### src/rtl/hash_pkg.sv
// hash_pkg: shared encodings for the SHA-2 K+W round sequencer (mode, round counts, FSM states)
package hash_pkg;
  typedef enum logic {MODE_256 = 1'b0, MODE_512 = 1'b1} mode_t;
  localparam int ROUNDS_256 = 64;
  localparam int ROUNDS_512 = 80;
  typedef enum logic [1:0] {IDLE, RUN, DRAIN, DONE} state_t;
endpackage

### src/rtl/hash_kw_seq_if.sv
// hash_kw_seq_if: K+W output stream to the compression datapath
//   kw       K+W sum at stream head
//   kw_vld   head valid
//   kw_rdy   downstream accepts head
//   kw_first head is round 0
//   kw_last  head is final round
interface hash_kw_seq_if #(parameter int WW = 64);
  logic [WW-1:0] kw;
  logic kw_vld;
  logic kw_rdy;
  logic kw_first;
  logic kw_last;
  modport master(output kw, kw_vld, kw_first, kw_last, input kw_rdy);
  modport slave(input kw, kw_vld, kw_first, kw_last, output kw_rdy);
endinterface

### src/rtl/kw_skid_fifo.sv
// kw_skid_fifo: shift-register sync FIFO whose head entry is always a register
//   clk, rst  clock and synchronous active-high reset
//   flush     empties the FIFO next cycle
//   push/din  write an entry (caller guarantees space)
//   pop       consume head (caller guarantees non-empty)
//   dout      head entry, zero when empty
//   cnt       occupancy
//   vld       non-empty
module kw_skid_fifo #(
  parameter int DW = 66,
  parameter int DEPTH = 2,
  localparam int CW = $clog2(DEPTH + 1)
) (
  input  logic clk,
  input  logic rst,
  input  logic flush,
  input  logic push,
  input  logic pop,
  input  logic [DW-1:0] din,
  output logic [DW-1:0] dout,
  output logic [CW-1:0] cnt,
  output logic vld
);
  logic [DW-1:0] mem [DEPTH];
  assign vld = cnt != '0;
  assign dout = vld ? mem[0] : '0;
  // entries shift toward slot 0 on pop; a push lands just past the surviving entries
  always_ff @(posedge clk) begin
    if (rst || flush) begin
      cnt <= '0;
      for (int i = 0; i < DEPTH; i++) mem[i] <= '0;
    end else begin
      cnt <= cnt + CW'(push) - CW'(pop);
      for (int i = 0; i < DEPTH; i++)
        if (push && i == int'(cnt) - int'(pop)) mem[i] <= din;
        else if (pop && i < DEPTH - 1) mem[i] <= mem[i < DEPTH - 1 ? i + 1 : i];
    end
  end
endmodule

### src/rtl/hash_kw_seq.sv
// hash_kw_seq: SHA-2 round sequencer streaming K+W sums (64 rounds/32-bit or 80 rounds/64-bit)
//   clk, rst        clock and synchronous active-high reset
//   h_clr           flush / abort
//   h_run, h_mode   start a block in IDLE; mode 0 = 32-bit/64 rounds, 1 = 64-bit/80 rounds
//   w, w_vld, k     schedule word, its valid, round constant for the current round
//   round           round index to K ROM / W scheduler
//   round_adv       current round consumed this cycle
//   kw_bus          K+W output stream (master)
//   kw_done         one-cycle pulse after final transfer
//   busy            not IDLE
//   run_err         pulse: h_run rejected outside IDLE
module hash_kw_seq import hash_pkg::*; #(
  parameter int WW = 64,
  parameter int RW = 7,
  parameter int DEPTH = 2
) (
  input  logic clk,
  input  logic rst,
  input  logic h_clr,
  input  logic h_run,
  input  logic h_mode,
  input  logic [WW-1:0] w,
  input  logic w_vld,
  input  logic [WW-1:0] k,
  output logic [RW-1:0] round,
  output logic round_adv,
  hash_kw_seq_if.master kw_bus,
  output logic kw_done,
  output logic busy,
  output logic run_err
);
  localparam int CW = $clog2(DEPTH + 1);
  state_t state;
  mode_t mode;
  logic [CW-1:0] cnt;
  logic pop, space, last_rnd;
  logic [31:0] sum32;
  logic [WW-1:0] sum;
  logic [WW+1:0] head;
  assign sum32 = k[31:0] + w[31:0];
  assign sum = mode == MODE_512 ? k + w : WW'(sum32);
  assign last_rnd = round == RW'((mode == MODE_512 ? ROUNDS_512 : ROUNDS_256) - 1);
  assign pop = kw_bus.kw_vld && kw_bus.kw_rdy;
  // a full FIFO still has room when its head leaves this cycle
  assign space = int'(cnt) < DEPTH || pop;
  assign round_adv = !rst && !h_clr && state == RUN && w_vld && space;
  assign busy = state != IDLE;
  assign {kw_bus.kw, kw_bus.kw_first, kw_bus.kw_last} = head;
  kw_skid_fifo #(.DW(WW + 2), .DEPTH(DEPTH)) u_fifo (
    .clk(clk),
    .rst(rst),
    .flush(h_clr),
    .push(round_adv),
    .pop(pop),
    .din({sum, round == '0, last_rnd}),
    .dout(head),
    .cnt(cnt),
    .vld(kw_bus.kw_vld)
  );
  always_ff @(posedge clk) begin
    if (rst || h_clr) begin
      state <= IDLE;
      mode <= MODE_256;
      round <= '0;
      kw_done <= 1'b0;
      run_err <= 1'b0;
    end else begin
      kw_done <= 1'b0;
      run_err <= h_run && state != IDLE;
      case (state)
        IDLE: if (h_run) begin
          mode <= mode_t'(h_mode);
          round <= '0;
          state <= RUN;
        end
        RUN: if (round_adv) begin
          round <= last_rnd ? '0 : round + 1'b1;
          if (last_rnd) state <= DRAIN;
        end
        DRAIN: if (pop && cnt == CW'(1)) begin
          state <= DONE;
          kw_done <= 1'b1;
        end
        default: state <= IDLE;
      endcase
    end
  end
endmodule

### src/flat_wrapper.sv
// flat-port wrapper written by rule: the top's interface ports become plain ports
module hash_kw_seq_flat import hash_pkg::*;
#(
  parameter int WW = 64,
  parameter int RW = 7,
  parameter int DEPTH = 2
)
  (clk, rst, h_clr, h_run, h_mode, w, w_vld, k, round, round_adv, kw_done, busy, run_err, kw_bus_kw, kw_bus_kw_vld, kw_bus_kw_first, kw_bus_kw_last, kw_bus_kw_rdy);
  hash_kw_seq_if #(.WW(WW)) kw_bus_i ();
  input  logic clk;
  input  logic rst;
  input  logic h_clr;
  input  logic h_run;
  input  logic h_mode;
  input  logic [WW-1:0] w;
  input  logic w_vld;
  input  logic [WW-1:0] k;
  output logic [RW-1:0] round;
  output logic round_adv;
  output logic kw_done;
  output logic busy;
  output logic run_err;
  output wire logic [$bits(kw_bus_i.kw)-1:0] kw_bus_kw;
  output wire logic [$bits(kw_bus_i.kw_vld)-1:0] kw_bus_kw_vld;
  output wire logic [$bits(kw_bus_i.kw_first)-1:0] kw_bus_kw_first;
  output wire logic [$bits(kw_bus_i.kw_last)-1:0] kw_bus_kw_last;
  input wire logic [$bits(kw_bus_i.kw_rdy)-1:0] kw_bus_kw_rdy;
  assign kw_bus_kw = kw_bus_i.kw;
  assign kw_bus_kw_vld = kw_bus_i.kw_vld;
  assign kw_bus_kw_first = kw_bus_i.kw_first;
  assign kw_bus_kw_last = kw_bus_i.kw_last;
  assign kw_bus_i.kw_rdy = kw_bus_kw_rdy;
  hash_kw_seq #(.WW(WW), .RW(RW), .DEPTH(DEPTH)) u_core (.clk(clk), .rst(rst), .h_clr(h_clr), .h_run(h_run), .h_mode(h_mode), .w(w), .w_vld(w_vld), .k(k), .round(round), .round_adv(round_adv), .kw_bus(kw_bus_i), .kw_done(kw_done), .busy(busy), .run_err(run_err));
endmodule
### config.mk
export PLATFORM = asap7
export DESIGN_NAME = hash_kw_seq_flat
export DESIGN_NICKNAME = d
export VERILOG_FILES = /design/src/rtl/hash_pkg.sv /design/src/rtl/hash_kw_seq_if.sv /design/src/rtl/kw_skid_fifo.sv /design/src/rtl/hash_kw_seq.sv /design/src/flat_wrapper.sv
export SDC_FILE = /design/constraint.sdc
export NUM_CORES = 1
export LEC_CHECK = 0
export ABC_AREA = 1
export BUFFER_PORTS_ARGS = -buffer_cell BUFx2_ASAP7_75t_R
export CORE_MARGIN = 1.5
export CORE_UTILIZATION = 65
export CORNER = BC
export DETAILED_ROUTE_END_ITERATION = 16
export GPL_ROUTABILITY_DRIVEN = 0
export PLACE_DENSITY = 0.89
export SYNTH_ARGS = -nofsm -noshare
export SYNTH_HDL_FRONTEND = slang
export SYNTH_HIERARCHICAL = 1
export SYNTH_MINIMUM_KEEP_SIZE = 0
export SYNTH_SLANG_ARGS = --single-unit
### constraint.sdc
# times in ps, capacitances in fF
create_clock -name clk -period 570 [get_ports clk]
set_clock_uncertainty 10 [all_clocks]
set_input_delay 114 -clock clk [delete_from_list [all_inputs] [get_ports clk]]
set_output_delay 114 -clock clk [all_outputs]
set_load 0.5 [all_outputs]
# Word-level counts from Yosys, hierarchy flattened
# Memories as Yosys holds them, arrays and structs flattened.
# Cells that the tools add are included.
[totals]
ff_bits = 14
ramBits = 132
out_inout_bits = 78
word_cells = 79
n_memories = 1
[memory_table]
columns = ["memory", "depth", "width", "read_ports", "rd_clocked_by_memory_dff", "write_ports", "line", "rtl"]
rows = [
  ["u_core.u_fifo.mem", 2, 66, 2, 0, 2, "kw_skid_fifo.sv:24", "logic [DW-1:0] mem [DEPTH];"],
]
[op_classes]
addsub = 7
magnitude_cmp = 1
n_eq_ne = 9
mux = 28
bitwise = 4
reduce_logical = 23
[ops]
columns = ["cell", "n"]
rows = [
  ["66-bit two-way mux", 4],
  ["64-bit adder", 1],
  ["64-bit two-way mux", 1],
  ["32-bit adder", 1],
  ["32-bit logical NOT", 1],
  ["7-bit two-way mux", 3],
  ["7-bit case mux with 2 select lines", 1],
  ["1-bit two-way mux", 13],
  ["1-bit logical AND", 9],
  ["2-bit two-way mux", 4],
  ["7-bit by 1-bit adder with 7-bit output (second input constant)", 1],
  ["7-bit == test", 1],
  ["7-bit logical NOT", 1],
  ["7-bit by 2-bit subtractor with 7-bit output (second input constant)", 1],
  ["2-bit case mux with 3 select lines", 1],
  ["2-bit nonzero test", 3],
  ["5-bit two-way mux", 1],
  ["2-bit by 1-bit == test with 1-bit output (second input constant)", 2],
  ["2-bit by 1-bit inequality test with 1-bit output (second input constant)", 2],
  ["2-bit inequality test (second input constant)", 2],
  ["4-bit AND reduction", 1],
  ["2-bit by 3-bit == test with 1-bit output (first input constant)", 1],
  ["1-bit bitwise OR", 3],
  ["3-bit AND reduction", 1],
  ["11 further kinds", 13],
]

# Logic depth before layout (Yosys ltp)
# Gate-level depths: netlist (run 1).
[logic_depth]
word_depth = 11
ltp_mapped = 15
ltp_nobuf = 15

# Cells and area by module
# The synthesis (run 1) kept the hierarchy.
[modules_own_cells]
columns = ["mod", "n_inst", "cells_each", "area_each_um2", "seq_area_each_um2"]
rows = [
  ["hash_kw_seq", 1, 1073, 116.523, 3.499],
  ["kw_skid_fifo", 1, 816, 104.203, 39.074],
]

# Worst setup path before layout (run 1)
# OpenSTA, ideal clock, no wires.
[synth_path]
kind = "input-to-reg"
from = "in kw_bus_kw_rdy"
to = "mem u_core.u_fifo.mem[0][25]"
setup_ps = 15.0
t_arrival_ps = 323.0
required_ps = 545.0
path_slack_ps = 221.9
stages = 11
path_cell_list = "AND2x2 -> NOR2x1 -> OR4x1 -> INVx1 -> AO31x2 -> NAND2x1 -> INVx1 -> BUFx3 -> BUFx2 -> OAI21x1 -> OAI21x1"
[synth_lines]
columns = ["element", "line", "rtl"]
rows = [
  ["from (decl)", "flat_wrapper.sv:27", "input wire logic [$bits(kw_bus_i.kw_rdy)-1:0] kw_bus_kw_rdy;"],
  ["to (decl)", "kw_skid_fifo.sv:24", ""],
]

# Worst setup path in the final report (run 1)
[layout_path]
from = "reg u_core.u_fifo.cnt[0]"
to = "out kw_bus_kw[40]"
[layout_via]
elab_chain_cells = 2
[layout_lines]
columns = ["element", "line", "rtl"]
rows = [
  ["from (decl)", "kw_skid_fifo.sv:21", "output logic [CW-1:0] cnt,"],
  ["from (signal assigned)", "kw_skid_fifo.sv:33", "cnt <= cnt + CW'(push) - CW'(pop);"],
  ["2-bit nonzero test", "kw_skid_fifo.sv:25", "assign vld = cnt != '0;"],
  ["66-bit two-way mux", "kw_skid_fifo.sv:26", "assign dout = vld ? mem[0] : '0;"],
  ["to (decl)", "flat_wrapper.sv:23", "output wire logic [$bits(kw_bus_i.kw)-1:0] kw_bus_kw;"],
]
# Every way passes these cells.

==> summary.md, run 1 <==
| Metric | Value |
|---|---|
| CTS-repair resized insts | `0` |
| Number of port buffers | `212` |
| Clk buf depth | `2` |
| RSZ-0062 raised after global routing | `false` |
| Area after DPL | `236 sq um` |
| Dpl hpwl | `4.09 mm` |
| Die Wd | `21.4 um` |
| TritonRoute pass-1 iters | `4` |
| CP Capture Type | `output port` |
| Die height | `21.4 um` |
| Num CTS Buffers | `17` |
| Worst-Margin Slew | `256 ps` |
| Crit path DAT | `264 ps` |
| Core area | `333 sq um` |
| Max cap viols | `0` |
| CP max-delay cell | `DFFHQNx1` |
| CP delay by family, top | `flip-flops` |
| Critical Path Fanout Max | `68` |
| Most common cell in the netlist | `OAI21x1` |
| I/O Pins | `213` |
| Ratio of cells with drive above 1 in the final layout | `0.290` |
| Vias | `16,279` |
| Drt total wl | `4.94 mm` |
| Vias/cell | `7.33` |
| Setup ws final | `182 ps` |
| Clock Latency Late Sink | `64 ps` |
| Final nets | `2,209` |
| Hold path depth | `1` |
| Initial core utilization | `0.663` |
| Htree depth | `4` |
| Post-synth top cells | `OAI21x1, INVx1, NAND2x1, NOR2x1, AOI21x1` |
| Number of remaining DRC errors | `0` |
| Antenna Nets Post-Route | `0` |
| Hold Buf Count CTS | `0` |
| Syn_nets | `2,025` |
| PwrDens | `5150 nW/um^2` |
| Gate power share | `0.343` |
| Status | `finished clean` |
| Crit path time final | `388 ps` |
| CP Buf/Inv Count | `2` |
| CTS root buf | `BUFx4` |
| Area contributors post-synth | `DFFHQNx1, OAI21x1, NAND2x1` |
| Switching Share | `0.366` |
| Tcrit/Tclk final | `0.680` |
| Synth top area share | `0.193` |
| Cell Chain, Critical Path | `NAND2x1 -> BUFx3 -> AND2x2 -> BUFx2` |
| GRT Util Overall | `0.131` |
| Clk pwr share | `0.344` |
| Slew headroom | `0.199` |
| Initial DRC Count | `196` |
| Mean Syn Cell Area | `0.117 sq um` |
| Hold crit path type | `register to register` |
| Pleak | `152 nW` |
| Final setup fails | `0` |
| Sequential share of power | `0.313` |
| Congestion Overflow GR | `0` |
| Power Internal | `0.789 mW` |
| Switching power | `0.456 mW` |
| CP Launch Type | `register` |
| Drt wl/cell | `2.22 um` |
| Max Freq | `2580 MHz` |
| Top_reg_cell synth | `DFFHQNx1` |
| Finished Cell Area | `242 sq um` |
| Register bit total from synthesis | `146` |
| N_diodes | `0` |
| Stages on the worst setup path | `4` |
| Largest net degree at the start of global routing | `69` |
| Cell Area, Synth | `221 sq um` |
| Final Hold Fails | `0` |
| Maximum VDD drop | `2.15 mV` |
| CP Class | `register to output port` |
| WHS | `25.0 ps` |
| Yosys cell types | `38` |
| Post-CTS setup buffer count | `0` |
| Worst-path clk slew | `13 ps` |
| Register area share after synthesis | `0.193` |
| Die ar. | `459 sq um` |
| Post-Place Worst Slack | `151 ps` |
| TritonCTS clock tree | `done` |
| Number of global-route vias before repair | `15,408` |
| First-pass GRT wire length | `7.76 mm` |
| Fin Setup TNS | `0 ps` |
| Yosys warnings | `34` |
| Gate Count Post-Synth | `1,889` |
| Clock sink count | `146` |
| Critical Path RT | `446 ps` |
| Reg2Reg Depth | `10` |
| Crit path largest cell delay | `58 ps` |
| Ys async rst share | `0` |
| Fillers | `1,716` |
| Area grow syn2layout | `9.41%` |
| Row count | `67` |
| Max Slew Vio Count | `0` |
| Synth area leader | `DFFHQNx1` |
flip-flops by register name, summed over array words and instances (netlist names):
register / flops
u_core/u_fifo/mem: 132
u_core/round: 7
u_core/state: 2
u_core/u_fifo/cnt: 2
u_core/kw_done: 1
u_core/mode: 1
u_core/run_err: 1
logic make-up (layout without fill, tap and decap cells):
family	Yosys count	count (layout)	share of synthesized area
adders and majority gates	2	2	0.00152
buffers and inverters	322	519	0.0819
xor gates and xnor gates	121	121	0.0886
AOI/OAI and AO/OA	555	555	0.284
DFF	146	146	0.193
and+or+nand+nor	743	743	0.351
stage by stage:
| step | instances | util | power (mW) |
|---|---|---|---|
| 3_3_place_gp | 2188 | 0.707 | 0.821 |
| 6_report | 2220 | 0.725 | 1.24 |
| 5_1_grt | 2220 | 0.725 | 1.27 |
| 4_1_cts | 2220 | 0.725 | 1.24 |
| 3_5_place_dp | 2188 | 0.707 | 0.825 |
| 2_1_floorplan | 1889 | - | 0.754 |
cells in the final DEF (no fill, tap or decap), drive strengths merged, types with 3 or more instances in the layout:
master and count:
AND2 98, AND3 9, AO21 74, AOI21 147
BUF 249, DFFHQN 146, INV 269, NAND2 266
NAND3 93, NOR2 267, OA21 8, OAI21 321
OR2 3, OR4 4, XNOR2 44, XOR2 77
per-layer routing:
layer  track usage  wire length [um]
M2           0.283              1700
M5          0.0366               202
M7               0                 0
M3           0.280              2490
M4          0.0325               541
M6               0                 3
worst reg2reg max path, stage by stage (launching register included):
cell      delay (ps)
DFFHQNx1          57
NAND2x1           19
AND2x2            29
NOR2x1            11
OR4x1             33
INVx1             28
AO31x2            24
NOR2x2            38
BUFx6f            78
NAND2x1           44
OAI21x1           11
power groups by stage:
stage | logic [mW] | registers [mW] | clock network, mW
after CTS | 0.425 | 0.389 | 0.429
final | 0.427 | 0.389 | 0.429
after global placement | 0.419 | 0.402 | 0
after global routing | 0.441 | 0.389 | 0.441
after floorplan | 0.352 | 0.402 | 0
after detailed placement | 0.424 | 0.402 | 0
worst paths after layout:
check                                                from                                       to  slack [ps]
setup / recovery          u_core/u_fifo/cnt[0]$_SDFF_PP0_                            kw_bus_kw[40]         182
hold / removal    u_core/u_fifo/mem[0][122]$_SDFFCE_PN0P_  u_core/u_fifo/mem[0][122]$_SDFFCE_PN0P_          25
setup reg to reg          u_core/u_fifo/cnt[0]$_SDFF_PP0_   u_core/u_fifo/mem[0][60]$_SDFFCE_PN0P_         185
hold reg to reg   u_core/u_fifo/mem[0][122]$_SDFFCE_PN0P_  u_core/u_fifo/mem[0][122]$_SDFFCE_PN0P_          25
final cells by class:
cell class | instances | area [sq um] | area share
clock buffers | 23 | 4.78 | 0.0198
clock inverters | 9 | 1.18 | 0.00489
inverters | 261 | 12.0 | 0.0497
multi-input cells | 1421 | 160 | 0.663
flip-flops and latches | 146 | 42.6 | 0.176
well taps | 134 | 3.91 | 0.0162
repair buffers | 226 | 16.9 | 0.0700
Power figures use the tool's default switching activity.
==> inputs of run 2 (changes only) <==
Settings changed: ABC_AREA 1 to 0, CORE_UTILIZATION 65 to 59, PLACE_DENSITY 0.89 to 0.84.
Clock period 570 ps to 400 ps, I/O delays scaled along.
==> summary.md, run 2 <==
| Metric | Value |
|---|---|
| Max Slew Vio Count | `0 (unchanged)` |
| Synth area leader | `DFFHQNx1` |
| CP Launch Type | `register` |
| Die ar. | `405 sq um (-12%)` |
| CP Class | `register to output port` |
| Cell Area, Synth | `173 sq um (-22%)` |
| Drt total wl | `3.92 mm (-21%)` |
| Htree depth | `4 (unchanged)` |
| Post-synth top cells | `AND2x2, AO21x1, INVx1, DFFHQNx1, XOR2x2` |
| Clock Latency Late Sink | `64 ps (about the same)` |
| Tcrit/Tclk final | `0.837` |
| TritonCTS clock tree | `done` |
| Ratio of cells with drive above 1 in the final layout | `0.455 (+0.165)` |
| First-pass GRT wire length | `6.15 mm (-21%)` |
| Final setup fails | `0 (unchanged)` |
| Number of port buffers | `212 (unchanged)` |
| RSZ-0062 raised after global routing | `false` |
| Post-CTS setup buffer count | `0 (unchanged)` |
| Slew headroom | `0.569 (+0.370)` |
| Die Wd | `20.1 um (-6.0%)` |
| Largest register FFs | `132 (unchanged)` |
| GRT Util Overall | `0.113 (-0.0173)` |
| Number of remaining DRC errors | `0 (unchanged)` |
| Synth top area share | `0.246 (+0.0530)` |
| Dpl cells | `1,736 (-21%)` |
| Biggest register | `u_core/u_fifo/mem` |
| Hold crit path type | `primary input to register` |
| Commonest non-fill, non-tap cell in the layout | `BUFx2` |
| Congestion Overflow GR | `0 (unchanged)` |
| N_diodes | `0 (unchanged)` |
| Register area share after synthesis | `0.246 (+0.0530)` |
| Critical Path Fanout Max | `9 (-87%)` |
| Largest net degree at the start of global routing | `68 (-1.4%)` |
| Yosys warnings | `34 (unchanged)` |
| Fin Setup TNS | `0 ps (unchanged)` |
| Worst-Margin Slew | `138 ps (-118 ps)` |
| Max cap viols | `0 (unchanged)` |
| Mean Syn Cell Area | `0.120 sq um (+2.6%)` |
| CTS root buf | `BUFx4` |
| Crit path time final | `335 ps` |
| Clk buf depth | `2 (unchanged)` |
| Max Freq | `2990 MHz` |
| Initial DRC Count | `310 (+58%)` |
| Number of global-route vias before repair | `12,316 (-20%)` |
| Top_reg_cell synth | `DFFHQNx1` |
| Status | `finished clean` |
| Vias/cell | `7.73 (+5.4%)` |
| I/O Pins | `213 (unchanged)` |
| Hold Buf Count CTS | `0 (unchanged)` |
| Syn_nets | `1,580 (-22%)` |
| Row count | `63 (-6.0%)` |
| Non-filler cells, final | `1,768 (-20%)` |
| Yosys cell types | `47 (+24%)` |
| Num CTS Buffers | `17 (unchanged)` |
| Crit path DAT | `245 ps (-19 ps)` |
| CTS-repair resized insts | `0 (unchanged)` |
| Dpl hpwl | `3.09 mm (-25%)` |
| Die height | `20.1 um (-6.0%)` |
| Most frequent cells in the layout | `BUFx2, AND2x2, AO21x1` |
| Worst-path clk slew | `12 ps (-2 ps)` |
| Gate Count Post-Synth | `1,444 (-24%)` |
| Register bit total from synthesis | `146 (unchanged)` |
| Final nets | `1,765 (-20%)` |
| Clock sink count | `146 (unchanged)` |
| CP Capture Type | `output port` |
| Vias | `13,660 (-16%)` |
| Drt wl/cell | `2.22 um (-0.35%)` |
| PwrDens | `8500 nW/um^2 (+65%)` |
| Antenna Nets Post-Route | `0 (unchanged)` |
| Initial core utilization | `0.595 (-0.0679)` |
| Critical Path RT | `310 ps (-136 ps)` |
| Area grow syn2layout | `12.0%` |
| Core area | `291 sq um (-13%)` |
| Fillers | `1,608 (-6.3%)` |
| Largest registers | `u_core/u_fifo/mem: 132 flops, u_core/round: 7 flops` |
| TritonRoute pass-1 iters | `4 (unchanged)` |
| Maximum VDD drop | `3.20 mV (+49%)` |
| Pleak | `137 nW (-9.8%)` |
| Most common cell in the netlist | `AND2x2` |
| Ys async rst share | `0 (unchanged)` |
| Final Hold Fails | `0 (unchanged)` |
| Area contributors post-synth | `DFFHQNx1, AND2x2, XOR2x2` |
-- run 2: cell count changes after synthesis, sizes merged, moves of 88 or more --
cell	before	now
AND2	98	186
AOI21	147	14
NAND2	266	82
NOR2	267	81
AO21	74	172
MAJ	1	89
INV	261	157
NAND3	93	2
OAI21	321	2
-- run 2: routing by layer --
metal | vias to the layer above | GRT usage | routed length (um)
M3 | 974 | 0.219 | 1820
M7 | - | 0 | 0
M6 | 0 | 0 | 0
M1 | 5363 | - | -
M2 | 7189 | 0.273 | 1510
M5 | 0 | 0.0280 | 140
M4 | 134 | 0.0320 | 447
-- run 2: final timing paths --
path / cells after the start / to / start / slack, ps
worst max-delay path: 6 / round_adv / u_core/u_fifo/cnt[0]$_SDFF_PP0_ / 65
worst min-delay path: 2 / u_core/run_err$_SDFF_PP0_ / h_run / 21
worst max register to register: 10 / u_core/u_fifo/mem[0][3]$_SDFFCE_PN0P_ / u_core/u_fifo/cnt[0]$_SDFF_PP0_ / 65
worst min register to register: 2 / u_core/u_fifo/mem[0][114]$_SDFFCE_PN0P_ / u_core/u_fifo/mem[0][114]$_SDFFCE_PN0P_ / 34
-- run 2: report_power, final --
group          switching (mW)  leakage (nW)  internal [mW]  total, mW
clock network           0.233          5.21          0.354      0.586
registers             0.00119          24.1          0.553      0.554
logic                   0.228           108          0.279      0.507
-- run 2: cell families (layout without fill, tap and decap cells) --
family / count (synthesis) / in the layout / synth area share
fa+ha+maj: 90 / 90 / 0.0686
flops: 146 / 146 / 0.246
compound gates: 395 / 395 / 0.254
xor+xnor: 129 / 129 / 0.120
buf+inv: 225 / 423 / 0.0751
simple gates: 459 / 459 / 0.237
-- run 2: area by class of cell --
class                      instances  area [sq um]  area share
clock inverter                     8         0.729     0.00376
multi-input combinational       1073           118       0.606
sequential                       146          42.6       0.220
timing repair buffer             234          17.6      0.0905
inverter                         157          6.90      0.0356
clock buffer                      24          4.90      0.0253
tap                              126          3.67      0.0189
-- run 2: worst max-delay path: stages (launching register included) --
cell and delay, ps:
DFFHQNx1 52, AND2x4 21, INVx1 8, AND2x2 25, OA211x2 32, AND2x2 24, BUFx2 17
-- run 2: stage by stage --
step | hold WS [ps] | area [sq um] | power (mW) | worst slack [ps] | utilization
final | 21.1 | 194 | 1.65 | 65.4 | 0.666
after global routing | 17.4 | 194 | 1.68 | 56.6 | 0.666
after CTS | 19.0 | 194 | 1.65 | 65.3 | 0.666
after detailed placement | 33.3 | 188 | 1.07 | -0.129 | 0.647
after global placement | 33.4 | 188 | 1.07 | 1.10 | 0.647
after floorplan | 32.4 | 173 | 0.975 | 25.6 | -
==> inputs of run 3 (changes only) <==
Clock period 400 ps to 316 ps, I/O delays scaled along.
==> summary.md, run 3 (same netlist as run 2, synthesis figures left out) <==
| Metric | Value |
|---|---|
| M3 WL post-DR | `1.92 mm (+5.5%)` |
| Worst-Margin Slew | `137 ps (-1.46 ps)` |
| Congestion Overflow GR | `0 (unchanged)` |
| Initial core utilization | `0.595 (unchanged)` |
| Vias/cell | `7.31 (-5.5%)` |
| Crit path DAT | `359 ps (+115 ps)` |
| PwrDens | `10,700 nW/um^2 (+26%)` |
| Final setup fails | `0 (unchanged)` |
| Drt total wl | `4.07 mm (+3.8%)` |
| CP Launch Type | `primary input` |
| Largest register FFs | `132 (unchanged)` |
| Non-filler cells, final | `1,957 (+11%)` |
| Maximum VDD drop | `4.86 mV (+52%)` |
| Commonest non-fill, non-tap cell in the layout | `BUFx2` |
| Number of port buffers | `212 (unchanged)` |
| Multi-input logic area | `118 sq um (+0.25%)` |
| Hold crit path type | `primary input to register` |
| TritonRoute pass-1 iters | `4 (unchanged)` |
| Htree depth | `4 (unchanged)` |
| Drt wl/cell | `2.08 um (-6.2%)` |
| Critical Path Fanout Max | `4 (-5)` |
| Worst-path clk slew | `12 ps (about the same)` |
| First-pass GRT wire length | `6.43 mm (+4.6%)` |
| Finished Cell Area | `212 sq um (+9.4%)` |
| TritonCTS clock tree | `done` |
| Final nets | `1,955 (+11%)` |
| Final Power | `2.28 mW (+38%)` |
| Area after DPL | `206 sq um (+9.2%)` |
| CP Class | `primary input to register` |
| Crit path largest cell delay | `28 ps (-24 ps)` |
| Die ar. | `405 sq um (unchanged)` |
| CTS root buf | `BUFx4` |
| Tcrit/Tclk final | `0.993` |
| Max Slew Vio Count | `0 (unchanged)` |
| Initial DRC Count | `322 (+3.9%)` |
| CP max-delay cell | `AO221x1` |
| Clk buf depth | `2 (unchanged)` |
| Critical Path RT | `362 ps (+52 ps)` |
| GRT Util Overall | `0.118 (+0.00466)` |
| Final Hold Fails | `0 (unchanged)` |
| Vias | `14,296 (+4.7%)` |
| Clock sink count | `146 (unchanged)` |
| Core area | `291 sq um (unchanged)` |
| Antenna Nets Post-Route | `0 (unchanged)` |
| M2 WL | `1.57 mm (+4.0%)` |
| Sequential standard cell area | `42.6 sq um (about the same)` |
| Row count | `63 (unchanged)` |
| Biggest register | `u_core/u_fifo/mem` |
| Number of global-route vias before repair | `13,285 (+7.9%)` |
| Die Wd | `20.1 um (unchanged)` |
| N_diodes | `0 (unchanged)` |
| Ratio of cells with drive above 1 in the final layout | `0.513 (+0.0579)` |
| Num CTS Buffers | `17 (unchanged)` |
| Status | `finished clean` |
| Dpl cells | `1,924 (+11%)` |
| Clock Latency Late Sink | `65 ps (about the same)` |
| Pleak | `153 nW (+11%)` |
| I/O Pins | `213 (unchanged)` |
| Die height | `20.1 um (unchanged)` |
| CP Capture Type | `register` |
| Area grow syn2layout | `22.5%` |
| Largest net degree at the start of global routing | `68 (unchanged)` |
| WL M4 | `443 um (-0.89%)` |
| Largest registers | `u_core/u_fifo/mem: 132 flops, u_core/round: 7 flops` |
| Most frequent cells in the layout | `BUFx2, BUFx3, AND2x2` |
| Dpl hpwl | `3.30 mm (+6.9%)` |
| Crit path time final | `314 ps` |
| Fillers | `1,514 (-5.8%)` |
| Fin Setup TNS | `0 ps (unchanged)` |
| Cell Chain, Critical Path | `BUFx2 -> AND2x4 -> FAx1 -> INVx1 -> MAJx2 -> OA21x2 -> OA211x2 -> OR4x1 -> AO221x1 -> AO221x1 -> AO21x1 -> XOR2x1 -> AND2x4 -> AO21x1 -> AO32x1` |
| Max Freq | `3190 MHz` |
| Slew headroom | `0.573 (+0.00456)` |
| Number of remaining DRC errors | `0 (unchanged)` |
| RSZ-0062 raised after global routing | `true` |
| Max cap viols | `0 (unchanged)` |
[run 3: cell count changes in the layout (fill, tap and decap cells not counted), moves of 2 or more]
cell and change:
BUFx3 +177, INVx3 -2, BUFx6f +11, AND2x2 -3
BUFx4f -2, AND2x4 +3, BUFx12 +3
[run 3: metal layers]
layer / GRT usage / share of wire
M2: 0.282 / 0.39
M3: 0.233 / 0.47
M4: 0.0319 / 0.11
M5: 0.0266 / 0.033
M6: 0 / 0
M7: 0 / 0
[run 3: what timing repair did]
item                                   CTS  global route
hold buffers                             0             1
resized for setup                        0             1
setup buffers                            0             1
setup endpoints to repair                0            19
endpoints found under the hold margin    0             1
[run 3: area by class of cell]
class	count	share of cell area
tap	126	0.0173
sequential	146	0.201
timing repair buffer	424	0.164
clock inverter	6	0.00268
multi-input combinational	1073	0.556
inverter	157	0.0326
clock buffer	25	0.0270
[run 3: metrics by stage]
step | hold slack, ps | setup slack (ps) | util
finish | 12.2 | 2.23 | 0.729
global route | 6.77 | -0.183 | 0.729
CTS | 1.81 | 3.12 | 0.728
global placement | 33.4 | -62.0 | 0.706
floorplan | 32.4 | -36.4 | -
detailed placement | 34.3 | -63.5 | 0.706
[run 3: path summary, 6_finish.rpt]
| kind | startpoint | endpoint | slack (ps) | cells past startpoint |
|---|---|---|---|---|
| worst max-delay path | w[0] | u_core/u_fifo/mem[0][52]$_SDFFCE_PN0P_ | 2 | 15 |
| worst min register to register | u_core/u_fifo/mem[0][114]$_SDFFCE_PN0P_ | u_core/u_fifo/mem[0][114]$_SDFFCE_PN0P_ | 35 | 2 |
| worst min-delay path | h_mode | u_core/mode$_SDFFE_PP0P_ | 12 | 2 |
| worst max register to register | u_core/u_fifo/cnt[1]$_SDFF_PP0_ | u_core/u_fifo/mem[0][57]$_SDFFCE_PN0P_ | 7 | 10 |
[run 3: power breakdown]
| group | leakage [nW] | switching, mW | internal (mW) |
|---|---|---|---|
| sequential | 24.1 | 0.00147 | 0.700 |
| clock | 6.02 | 0.294 | 0.531 |
| combinational | 123 | 0.311 | 0.441 |
| total | 153 | 0.606 | 1.67 |
[run 3: worst max-delay path, delay by kind of cell]
| kind | cells | cell delay [ps] |
|---|---|---|
| compound gates | 7 | 156 |
| xor+xnor | 1 | 19 |
| fa+ha+maj | 2 | 40 |
| buf+inv | 2 | 21 |
| simple gates | 3 | 57 |
